File: src/rtl/switch_confirm_input.sv
// switch_confirm_input
// Conditions the 16 board switches and the confirm button for the CPU
// switch read path. Both are synchronized into the clock domain, and the
// button is debounced. Each accepted press captures a switch snapshot and
// raises data_valid. The CPU read strobe (rd_ack) clears data_valid again.
//
// Optional build macro: CONFIRM_REPEAT_EN
//   When defined, holding the button re-issues the accept action every
//   REPEAT_CYCLES clocks. When undefined, a held button gives one pulse only.
//
// Debounce FSM:
//   state        | meaning
//   IDLE         | button released and settled
//   PRESS_WAIT   | button seen high, counting stable cycles before accepting
//   PRESSED      | press accepted, button still held
//   RELEASE_WAIT | button seen low, counting stable cycles before re-arming

module switch_confirm_input #(
  parameter int SW_WIDTH        = 16,
  parameter int SYNC_STAGES     = 2,
  parameter int DEBOUNCE_CYCLES = 200000,
  parameter int CNT_W           = 18,
  parameter int REPEAT_CYCLES   = 250000
) (
  input  logic                clock,
  input  logic                reset,
  input  logic [SW_WIDTH-1:0] switches_raw,
  input  logic                confirm_raw,
  input  logic                rd_ack,
  output logic [SW_WIDTH-1:0] sw_live,
  output logic [SW_WIDTH-1:0] sw_data,
  output logic                confirm_pulse,
  output logic                data_valid,
  output logic                overrun
);

  typedef enum logic [1:0] {
    IDLE         = 2'd0,
    PRESS_WAIT   = 2'd1,
    PRESSED      = 2'd2,
    RELEASE_WAIT = 2'd3
  } state_t;

  localparam logic [CNT_W-1:0] DEB_TC  = CNT_W'(DEBOUNCE_CYCLES);
  localparam logic [CNT_W-1:0] CNT_ONE = CNT_W'(1);
  localparam logic [CNT_W-1:0] CNT_MAX = '1;

  // ---------------------------------------------------------------------
  // Synchronizers
  // ---------------------------------------------------------------------
  logic [SYNC_STAGES-1:0][SW_WIDTH-1:0] sw_sync;
  logic [SYNC_STAGES-1:0]               btn_sync;
  logic                                 btn_s;

  // Shift raw inputs through SYNC_STAGES flops; stage 0 may go metastable.
  always_ff @(posedge clock) begin
    if (reset) begin
      sw_sync  <= '0;
      btn_sync <= '0;
    end else begin
      sw_sync  <= {sw_sync[SYNC_STAGES-2:0], switches_raw};
      btn_sync <= {btn_sync[SYNC_STAGES-2:0], confirm_raw};
    end
  end

  assign sw_live = sw_sync[SYNC_STAGES-1];
  assign btn_s   = btn_sync[SYNC_STAGES-1];

  // ---------------------------------------------------------------------
  // Debounce FSM
  // ---------------------------------------------------------------------
  state_t           state;
  state_t           state_nxt;
  logic [CNT_W-1:0] cnt;
  logic [CNT_W-1:0] cnt_nxt;
  logic [CNT_W-1:0] cnt_inc;
  logic             accept_deb;
  logic             repeat_fire;
  logic             accept;

  // Saturating increment; the debounce counter must never wrap back to a
  // value that could match the terminal count a second time.
  assign cnt_inc = (cnt == CNT_MAX) ? cnt : cnt + CNT_ONE;

  // State and debounce counter registers.
  always_ff @(posedge clock) begin
    if (reset) begin
      state <= IDLE;
      cnt   <= '0;
    end else begin
      state <= state_nxt;
      cnt   <= cnt_nxt;
    end
  end

  // Next-state and counter decode; accept_deb marks the PRESS_WAIT->PRESSED edge.
  always_comb begin
    state_nxt  = state;
    cnt_nxt    = cnt;
    accept_deb = 1'b0;
    case (state)
      IDLE: begin
        if (btn_s) begin
          state_nxt = PRESS_WAIT;
          cnt_nxt   = CNT_ONE;
        end else begin
          cnt_nxt = '0;
        end
      end
      PRESS_WAIT: begin
        if (!btn_s) begin
          state_nxt = IDLE;
          cnt_nxt   = '0;
        end else if (cnt == DEB_TC) begin
          state_nxt  = PRESSED;
          cnt_nxt    = '0;
          accept_deb = 1'b1;
        end else begin
          cnt_nxt = cnt_inc;
        end
      end
      PRESSED: begin
        if (!btn_s) begin
          state_nxt = RELEASE_WAIT;
          cnt_nxt   = CNT_ONE;
        end else begin
          cnt_nxt = '0;
        end
      end
      RELEASE_WAIT: begin
        if (btn_s) begin
          // Bounce during release: return to PRESSED without a new pulse.
          state_nxt = PRESSED;
          cnt_nxt   = '0;
        end else if (cnt == DEB_TC) begin
          state_nxt = IDLE;
          cnt_nxt   = '0;
        end else begin
          cnt_nxt = cnt_inc;
        end
      end
      default: begin
        state_nxt = IDLE;
        cnt_nxt   = '0;
      end
    endcase
  end

  // ---------------------------------------------------------------------
  // Auto-repeat (optional)
  // ---------------------------------------------------------------------
`ifdef CONFIRM_REPEAT_EN
  // Terminal value is one less than the period because the count restarts
  // at zero on the same edge it fires, giving exactly REPEAT_CYCLES spacing.
  localparam logic [CNT_W-1:0] REP_TC = CNT_W'(REPEAT_CYCLES - 1);

  logic [CNT_W-1:0] rep_cnt;

  assign repeat_fire = (state == PRESSED) && btn_s && (rep_cnt == REP_TC);

  // Repeat counter runs only while the button is held in PRESSED.
  always_ff @(posedge clock) begin
    if (reset) begin
      rep_cnt <= '0;
    end else if ((state == PRESSED) && btn_s) begin
      rep_cnt <= repeat_fire ? '0 : rep_cnt + CNT_ONE;
    end else begin
      rep_cnt <= '0;
    end
  end
`else
  logic unused_repeat;

  assign repeat_fire   = 1'b0;
  assign unused_repeat = ^CNT_W'(REPEAT_CYCLES);
`endif

  assign accept = accept_deb | repeat_fire;

  // ---------------------------------------------------------------------
  // Snapshot / handshake outputs
  // ---------------------------------------------------------------------

  // Accept beats a same-cycle read; a read alone clears the pending flags.
  always_ff @(posedge clock) begin
    if (reset) begin
      sw_data       <= '0;
      confirm_pulse <= 1'b0;
      data_valid    <= 1'b0;
      overrun       <= 1'b0;
    end else if (accept) begin
      sw_data       <= sw_live;
      confirm_pulse <= 1'b1;
      data_valid    <= 1'b1;
      overrun       <= data_valid & ~rd_ack;
    end else begin
      confirm_pulse <= 1'b0;
      if (rd_ack && data_valid) begin
        data_valid <= 1'b0;
        overrun    <= 1'b0;
      end
    end
  end

endmodule

File: config.mk
export PLATFORM = asap7
export DESIGN_NAME = switch_confirm_input
export DESIGN_NICKNAME = d
export VERILOG_FILES = /design/src/rtl/switch_confirm_input.sv
export SDC_FILE = /design/constraint.sdc
export NUM_CORES = 1
export LEC_CHECK = 0
export BUFFER_PORTS_ARGS = -buffer_cell BUFx3_ASAP7_75t_R
export CAP_MARGIN = 20
export CORE_MARGIN = 3
export CORE_UTILIZATION = 50
export CORNER = WC
export CTS_CLUSTER_SIZE = 40
export DETAILED_ROUTE_END_ITERATION = 16
export PLACE_DENSITY = 0.81
export SLEW_MARGIN = 20
export SYNTH_ARGS = -nofsm -noshare
export SYNTH_HDL_FRONTEND = slang
export SYNTH_SLANG_ARGS = --single-unit
File: constraint.sdc
# times in ps, capacitances in fF
create_clock -name clock -period 550 [get_ports clock]
set_input_delay 27.5 -clock clock [delete_from_list [all_inputs] [get_ports clock]]
set_output_delay 27.5 -clock clock [all_outputs]
set_load 2 [all_outputs]
== Word-level counts from Yosys, hierarchy flattened ==
Index checks and enable logic that the tools add are counted.

* Add/subtract/negate cells: 1
* Equality and inequality tests: 9
* Mux-type cells: 21
* Bitwise gates (word level): 2
* Reductions and logical operators: 4

{| class="wikitable"
|+ Operators by type and width
! operator !! count
|-
| 18-bit two-way mux || 4
|-
| 18-bit case mux with 4 select lines || 1
|-
| 18-bit == test, second input constant || 2
|-
| 18-bit by 1-bit adder with 18-bit output, second input constant || 1
|-
| 2-bit two-way mux || 6
|-
| 1-bit two-way mux || 9
|-
| 2-bit case mux with 4 select lines || 1
|-
| 3-bit inequality test, second input constant || 2
|-
| 2-bit == test, second input constant || 2
|-
| 2-bit inequality test, second input constant || 2
|-
| 4-bit AND reduction || 1
|-
| 2-bit by 1-bit == test with 1-bit output, second input constant || 1
|-
| 2-bit logical NOT || 1
|-
| 2-bit nonzero test || 1
|-
| 1-bit AND || 1
|-
| 1-bit logical AND || 1
|-
| 1-bit inverter || 1
|}

* Register bits after elaboration: 73
* Bits of input ports: 20
* Output and inout bits: 35
* Logic and storage cells: 46

== Logic depth before layout (Yosys ltp) ==
Gate-level depths: netlist of run 1.

* Depth after elaboration: 5
* Depth in mapped cells: 7
* Mapped depth without buffers: 4

== Least setup slack after synthesis of run 1 ==
OpenSTA, ideal clock, no wires.

* Kind: register -> register
* Start: register cnt[0]
* End: register cnt[10]
* Library setup time: 27.6 ps
* Arrival time: 369.0 ps
* Required time: 522.4 ps
* Slack: 153.5 ps
* Cell stages (with the launch flop): 7
* Buffers on the path: 2
* Clock period less this slack: 396.5 ps
* Path through: DFFHQNx1 OR4x2 OR4x1 BUFx6f OAI21x1 OA211x2 BUFx2

* Longest elaborated chain between the ends: 5
* Elaborated cells on any way between the ends: 8
* Those cells by class: add/sub: 1; eq/ne: 2; mux: 5

{| class="wikitable"
|+ RTL lines
! element !! RTL line !! source
|-
| start: declaration || 74 || <nowiki>logic [CNT_W-1:0] cnt;</nowiki>
|-
| start signal: assignment || 92 || <nowiki>cnt <= cnt_nxt;</nowiki>
|-
| 18-bit by 1-bit adder with 18-bit output or 18-bit == test (tied branches) || 83 || <nowiki>assign cnt_inc = (cnt == CNT_MAX) ? cnt : cnt + CNT_ONE;</nowiki>
|-
| 18-bit two-way mux || 83 ||
|-
| 18-bit two-way mux (*) || 114, 135 ||
|-
| 18-bit two-way mux, on equally long branches || 131, 111 ||
|-
| 18-bit case mux with 4 select lines (*) || 101 || <nowiki>case (state)</nowiki>
|}

Every way passes the cells marked *; elsewhere a longest branch is shown, timed or not.
A chain may end at the register's enable or synchronous reset.

== Worst setup path after layout of run 1 ==
* Start: register cnt[13]
* End: register sw_data[3]

* Longest elaborated chain between the ends: 4

{| class="wikitable"
|+ RTL lines
! element !! RTL line !! source
|-
| 18-bit == test || 114 || <nowiki>end else if (cnt == DEB_TC) begin</nowiki>
|-
| 1-bit two-way mux || 114 ||
|-
| 1-bit two-way mux || 111 || <nowiki>if (!btn_s) begin</nowiki>
|-
| 1-bit two-way mux || 101 ||
|-
| end signal: assignment || 192 || <nowiki>sw_data <= sw_live;</nowiki>
|-
| end: declaration || 31 || <nowiki>output logic [SW_WIDTH-1:0] sw_data,</nowiki>
|}

No other way between the ends.

==> metrics, run 1 <==
DRC violations left 0; number of buffers created by CTS 9; Placed Area between 40 and 50 um^2; Final Hold Fails 0; Slew Limit Fails 0; outcome complete, no violations; register area share after synthesis a little under half; syn avg cell area around 0.14 um^2; Rel. slew slack 44.7%; CP startpoint kind flip-flop; unrepaired setup endpoints after global routing no; DRT iter0 DRCs about 50; # Max-Cap Violations 0; FP Rows 34; CTS tree built; clock buffer depth 2; H-tree depth 3; most common cell after layout, fill and taps aside DFFHQNx1; first-pass GRT wire length 1.35 mm; register bit total from synthesis 73; area growth from synthesis to layout 20.3%; I/O pins 55; fin area between 50 and 60 um^2; Post-Syn Area 44.6 um^2; CP peak stage delay approximately 130 ps; gr usage total between 4 and 5%; clock slew at reported path FFs 60 ps; CTS Sinks 73; ANT cells 0; Vias/cell ~6.1; clk root buf BUFx2; fraction of layout cells with a size suffix above 1 43.3%; Avg WL per Cell around 1.8 um; syn nets ~340; Setup Skew just over 10 ps; compound-gate portion of the synthesized area ~14%; die area approximately 240 um^2; critical path class reg2reg; number of distinct library cells after synthesis 31; Routability Congestion 0.535; largest net degree at the start of global routing 23; transition time at the pin with the least slew margin about 180 ps; highest clock rate 2090 MHz; Power Total 0.212 mW; XOR/XNOR share of the synthesized area less than 1%; port buffer count 54; Power per Cell Area 3950 nW/um^2; Setup crit end kind flip-flop; Crit-path slowest cell DFFHQNx1; hold crit path type in2reg; fin util 62.2%; final net count 425; Static Leak 698 nW; critical path data arrival time between 500 and 600 ps; Detail Route Antenna Nets 0; worst path cell trace AND4x1 -> AND4x2 -> BUFx2 -> NAND3x2 -> AOI211x1; final setup vio count 0; DP HPWL slightly above 600 um; via count roughly 2900; Initial Util a little over 50%; Crit path max-delay family simple AND/OR/NAND/NOR gates; CP Buf/Inv Count 1; Die X 15.4 um; post-synthesis simple-gate area fraction 26.5%; placeable core area about 86 um^2; Peak VDD IR 0.00129 V; Post-Route WL approximately 850 um; adder-cell area share of the yosys netlist 0%; Die H around 15 um; vias in the first global route approximately 2800; largest family of logic cells by synthesized area simple AND/OR/NAND/NOR gates; Final TNS setup 0 ps; min cycle time layout approximately 480 ps; grt total ovfl 0; Gate Count Post-Synth 321; CP required 620 ps; Detailed Routing Iterations Pass 1 3; Worst-Skew Late Latency between 90 and 100 ps; CP Max Fanout 21; most frequent cells in the layout DFFHQNx1, BUFx2, BUFx3; period utilization ~87%; Ys Warns 1
## sequential cells by signal (all words and copies together), names as in the netlist
| register | flops |
|---|---|
| cnt | 18 |
| sw_data | 16 |
| sw_live | 16 |
| sw_sync | 16 |
| btn_sync | 2 |
| state | 2 |
| confirm_pulse | 1 |
| data_valid | 1 |
| overrun | 1 |
## power by group
group,switching (mW),internal [mW],total (mW)
combinational,0.00609,0.00963,0.0162
sequential,0.00172,0.125,0.127
clock,0.0453,0.0236,0.0689
## cell usage after synthesis, drive strengths merged
cell,n,area (um^2)
XNOR2,1,0.160
NOR3,2,0.321
AO21,2,0.175
DFFHQN,73,21.3
AND2,20,1.75
OR5,4,0.510
OA21,3,0.306
AOI211,19,3.32
NAND2,8,0.700
OA211,8,0.933
OR3,10,0.875
AOI21,3,0.350
OR2,6,0.554
AND3,12,1.06
NOR2,26,2.27
INV,42,1.84
OAI21,9,1.05
AND4,21,2.16
OR4,8,0.860
NAND3,2,0.452
BUF,41,3.38
AND5,1,0.292
## per-layer routing
metal | vias up | track usage, % | routed length (um)
M1 | 1220 | - | -
M2 | 1505 | 8.86 | 334
M3 | 146 | 8.11 | 389
M4 | 44 | 2.41 | 84
M5 | 0 | 1.74 | 44
M6 | 0 | 0 | 0
M7 | - | 0 | 0
## final cells by class
type                       instances  area [um^2]
sequential                        73         21.3
timing repair buffer             114         9.10
clock inverter                     5        0.481
tap                               68         1.98
clock buffer                      10        0.860
multi-input combinational        165         18.1
inverter                          42         1.84
fill                             438         32.6
## logic make-up after synthesis
kind of cell / after synthesis
buf+inv: 83
xor+xnor: 1
flops: 73
compound gates: 44
simple gates: 120
## stage by stage
| step | hold slack, ps | instances | worst slack, ps |
|---|---|---|---|
| 2_1_floorplan | 37.1 | 321 | 153 |
| 3_3_place_gp | 61.0 | 405 | 102 |
| 3_5_place_dp | 61.1 | 405 | 91.8 |
| 4_1_cts | 1.84 | 476 | 76.9 |
| 5_1_grt | 14.9 | 477 | 52.2 |
| 6_report | 23.7 | 477 | 71.7 |
## worst reg2reg max path, stage by stage (launching register included)
cell,delay (ps)
DFFHQNx1,131
AND4x1,62
AND4x2,58
BUFx2,80
NAND3x2,85
AOI211x1,34
## final timing paths
check,startpoint,to,slack [ps],depth (start not counted)
setup / recovery,cnt[13]$_SDFF_PP0_,sw_data[3]$_SDFFE_PP0P_,72,5
hold / removal,switches_raw[14],sw_sync[14]$_SDFF_PP0_,24,5
setup reg to reg,cnt[13]$_SDFF_PP0_,sw_data[3]$_SDFFE_PP0P_,72,5
hold reg to reg,sw_sync[1]$_SDFF_PP0_,sw_live[1]$_SDFF_PP0_,62,1
## what timing repair did
| action | 4_1_cts | 5_1_grt |
|---|---|---|
| hold buffers | 56 | 1 |
| endpoints found under the hold margin | 36 | 1 |
| setup buffers | 0 | 0 |
| resized for setup | 0 | 0 |
No activity file was read; power rests on OpenSTA's default activity.
==> run 2, diff against run 1 <==
Settings changed: REMOVE_ABC_BUFFERS set to 1.
==> run 2 against run 1 <==
Net effect:
- non-clock buffer count grew 2
- worst hold slack worse by 7.9 ps
- global-route usage increased by 0.34 points
- critical path type unchanged
- largest cell class unchanged
- highest routed layer unchanged
==> metrics, run 2 (synthesis results as in run 1) <==
Final TNS setup 0 ps; DRC violations left 0; Largest Register cnt; Hold Slack approximately 16 ps; Detail Route Antenna Nets 0; Rel. slew slack a little under a third; Setup crit end kind flip-flop; Static Leak just over 700 nW; clock slew at reported path FFs ~63 ps; Peak VDD IR roughly 0.0014 V; Detailed Routing Iterations Pass 1 3; pre-CTS setup slack approximately 94 ps; CTS resizes 0; Initial Util roughly half; most common cell after layout, fill and taps aside DFFHQNx1; number of flip-flops in the largest register 18; DRT iter0 DRCs 77; Routability Congestion 0.516; critical path class reg2reg; period utilization between 80% and 90%; hold crit path type in2reg; transition time at the pin with the least slew margin 222 ps; # Max-Cap Violations 0; critical path data arrival time roughly 560 ps; fill count 380; Slew Limit Fails 0; port buffer count 54; CP startpoint kind flip-flop; clock buffer depth 2; Register Area 21.3 um^2; Die H approximately 15 um; outcome complete, no violations; CTS tree built; DR WL M3 roughly 460 um; DRT M2 WL roughly 290 um; setup bufs post-CTS 0; Setup Skew between 10 and 15 ps; I/O pins 55; Power per Cell Area between 4000 and 5000 nW/um^2; final net count 427; clk root buf BUFx2; highest clock rate approximately 2100 MHz; CP required between 600 and 700 ps; CTS Hold Bufs 59; number of buffers created by CTS 9; gr usage total under 10%; placeable core area around 86 um^2; area growth from synthesis to layout 20.9%; grt total ovfl 0; Vias/cell around 6.4; most frequent cells in the layout DFFHQNx1, BUFx2, BUFx3; Final Hold Fails 0; ANT cells 0; largest net degree at the start of global routing 27; via count 3068; DP HPWL about 580 um; min cycle time layout ~480 ps; Die X around 15 um; post-route insts no fill 480; CP Max Fanout 21; first-pass GRT wire length between 1 and 1.5 mm; worst setup margin 73.5 ps; Worst-Skew Late Latency around 100 ps; area occupied by multi-input gates 18.1 um^2; H-tree depth 3; M4 WL 109 um; Avg WL per Cell between 1.5 and 2 um; FP Rows 34; vias in the first global route a little over 3000; die area 239 um^2; Cells after DPL a little over 400; fraction of layout cells with a size suffix above 1 43.7%; unrepaired setup endpoints after global routing no; final setup vio count 0; Post-Route WL ~910 um; CTS Sinks 73
[run 2: cell types whose count changed in the layout (fill, tap and decap cells not counted), sizes merged]
| cell | change |
|---|---|
| BUF | +2 |
| INV | +1 |
[run 2: worst max-delay path, stage by stage, from the launching register on]
cell and delay (ps):
DFFHQNx1 132, AND4x1 61, AND4x2 58, BUFx3 61
NAND3x2 76, AOI21x1 29, BUFx2 33
[run 2: per-layer routing]
layer	part of all wire [%]	vias up	track usage, %
M1	-	1224	-
M2	31	1623	7.87
M3	51	167	9.81
M4	12	54	2.72
M5	5.9	0	2.27
M6	0	0	0
M7	0	-	0
[run 2: layout make-up]
type	count	area share, %
timing repair buffer	116	17.2
sequential	73	39.5
clock inverter	6	1.14
inverter	42	3.41
clock buffer	10	1.59
tap	68	3.68
multi-input combinational	165	33.6
[run 2: through the flow]
stage / area [um^2] / util (%) / total power [mW]
after CTS: 53.9 / 62.5 / 0.216
after global routing: 53.9 / 62.5 / 0.223
after detailed placement: 48.2 / 55.8 / 0.143
after global placement: 48.2 / 55.8 / 0.143
after floorplan: 41.2 / - / 0.136
final: 53.9 / 62.5 / 0.218
[run 2: path summary, 6_finish.rpt]
check | startpoint | cells past startpoint | slack [ps] | endpoint
max | cnt[13]$_SDFF_PP0_ | 6 | 74 | data_valid$_SDFFE_PP0P_
min | reset | 5 | 16 | data_valid$_SDFFE_PP0P_
max reg2reg | cnt[13]$_SDFF_PP0_ | 6 | 74 | data_valid$_SDFFE_PP0P_
min reg2reg | btn_sync[0]$_SDFF_PP0_ | 1 | 61 | btn_sync[1]$_SDFF_PP0_
[run 2: where the power goes]
group          switching (mW)  internal, mW
clock                  0.0490        0.0250
sequential            0.00159         0.125
combinational         0.00659       0.00973
total                  0.0572         0.160
==> run 3, diff against run 2 <==
Settings changed: CORE_UTILIZATION 50 to 55, CTS_CLUSTER_SIZE 40 to 25, PLACE_DENSITY 0.81 to 0.87, REMOVE_ABC_BUFFERS 1 to unset.
==> run 3 against run 2 <==
Net effect:
- die area is 5.6% lower
- sequential share of layout area down 0.58 points
- critical path depth decreased by 1
- critical path type unchanged
- largest cell class unchanged
- largest power group unchanged
- highest routed layer unchanged
==> metrics, run 3 (synthesis results as in run 1) <==
area growth from synthesis to layout 22.7%; critical path class reg2reg; r2r setup slk between 70 and 80 ps; Cells after DPL ~400; H-tree depth 3; Initial Util 57.6%; Die H about 15 um; clk root buf BUFx2; Rel. slew slack a little under a third; M4 WL 98 um; Final Hold Fails 0; fraction of layout cells with a size suffix above 1 43.4%; Static Leak about 700 nW; Peak VDD IR about 0.0017 V; I/O pins 55; grt total ovfl 0; Die X roughly 15 um; most common cell after layout, fill and taps aside DFFHQNx1; Slew Limit Fails 0; Setup Skew 12.7 ps; Vias/cell ~6.3; # Max-Cap Violations 0; ANT cells 0; CTS resizes 0; critical path data arrival time 543 ps; post-route insts no fill about 470; via count 2973; FF-to-FF End sw_data[1]$_SDFFE_PP0P_; number of buffers created by CTS 9; clock buffer depth 2; DR WL M3 414 um; gr usage total under 10%; Power per Cell Area about 4200 nW/um^2; number of flip-flops in the largest register 18; CTS tree built; fin area 54.7 um^2; fill count 323; first-pass GRT wire length 1.39 mm; placeable core area 77.4 um^2; clock slew at reported path FFs just under 70 ps; worst r2r src cnt[13]$_SDFF_PP0_; die area between 200 and 250 um^2; Avg WL per Cell roughly 1.9 um; Worst-Skew Late Latency around 100 ps; highest clock rate 2120 MHz; unrepaired setup endpoints after global routing no; DP HPWL 612 um; DRT iter0 DRCs 90; Placed Area around 48 um^2; CP Max Fanout 21; Setup crit end kind flip-flop; min cycle time layout ~470 ps; Routability Congestion 0.535; Reg2Reg Depth 5; most frequent cells in the layout DFFHQNx1, BUFx2, BUFx3; crit path to sw_data[1]$_SDFFE_PP0P_; final setup vio count 0; Largest Register cnt; Final TNS setup 0 ps; Critical path origin cnt[13]$_SDFF_PP0_; Detail Route Antenna Nets 0; transition time at the pin with the least slew margin 218 ps; Post-Route WL around 900 um; period utilization approximately 86%; CP required approximately 620 ps; CP startpoint kind flip-flop; largest net degree at the start of global routing 28; final net count 425; DRT M2 WL approximately 340 um; FP Rows 32; outcome complete, no violations; DRC violations left 0; hold crit path type in2reg; vias in the first global route 2746; CTS Sinks 73; port buffer count 54; Detailed Routing Iterations Pass 1 2
## run 3: cell count changes in the layout (fill, tap and decap cells not counted), sizes merged
cell / change
BUF: -2
CKINVDC: +4
INV: -4
## run 3: worst max-delay path, cell delays in order (launching register included)
cell      delay (ps)
DFFHQNx1         130
AND4x1            60
AND4x2            57
BUFx2             77
NAND3x2           81
AOI211x1          34
## run 3: repair_timing
item / in CTS / in global routing
hold endpoints to repair: 31 / 0
hold buffers: 57 / 0
setup buffers: 0 / 0
## run 3: layout make-up
cell class,instances,area [um^2],area share (%)
inverter,42,1.84,3.36
multi-input combinational,165,18.1,33.1
clock inverter,6,1.46,2.66
timing repair buffer,114,9.10,16.6
clock buffer,10,1.09,2.00
sequential,73,21.3,38.9
tap,64,1.87,3.41
## run 3: where the power goes
group	leakage [nW]	switching (mW)	internal, mW	total (mW)
logic	484	0.00624	0.00964	0.0164
clock network	28.8	0.0506	0.0338	0.0844
registers	193	0.00173	0.125	0.127
## run 3: metrics by stage
step | worst slack, ps | total power, mW | hold WS [ps] | utilization (%)
final | 78.3 | 0.228 | 2.36 | 70.7
after global routing | 58.7 | 0.233 | 1.19 | 70.7
after CTS | 81.8 | 0.227 | 2.38 | 70.7
after detailed placement | 92.0 | 0.143 | 61.0 | 62.0
after global placement | 101 | 0.143 | 60.9 | 62.0
after floorplan | 153 | 0.139 | 37.1 | -
## run 3: routing by layer
layer | share of wire, % | track usage (%)
M2 | 38 | 9.88
M3 | 47 | 9.12
M4 | 11 | 2.57
M5 | 3.8 | 1.61
M6 | 0 | 0
M7 | 0 | 0
## run 3: how the worst min path moves through the flow
stage	start	end	cells after the start
after floorplan	confirm_raw	btn_sync[0]$_SDFF_PP0_	1
after global placement	switches_raw[7]	sw_sync[7]$_SDFF_PP0_	2
after detailed placement	switches_raw[0]	sw_sync[0]$_SDFF_PP0_	2
after CTS	rd_ack	overrun$_SDFFE_PP0P_	5
after global routing	rd_ack	overrun$_SDFFE_PP0P_	5
final	rd_ack	overrun$_SDFFE_PP0P_	5
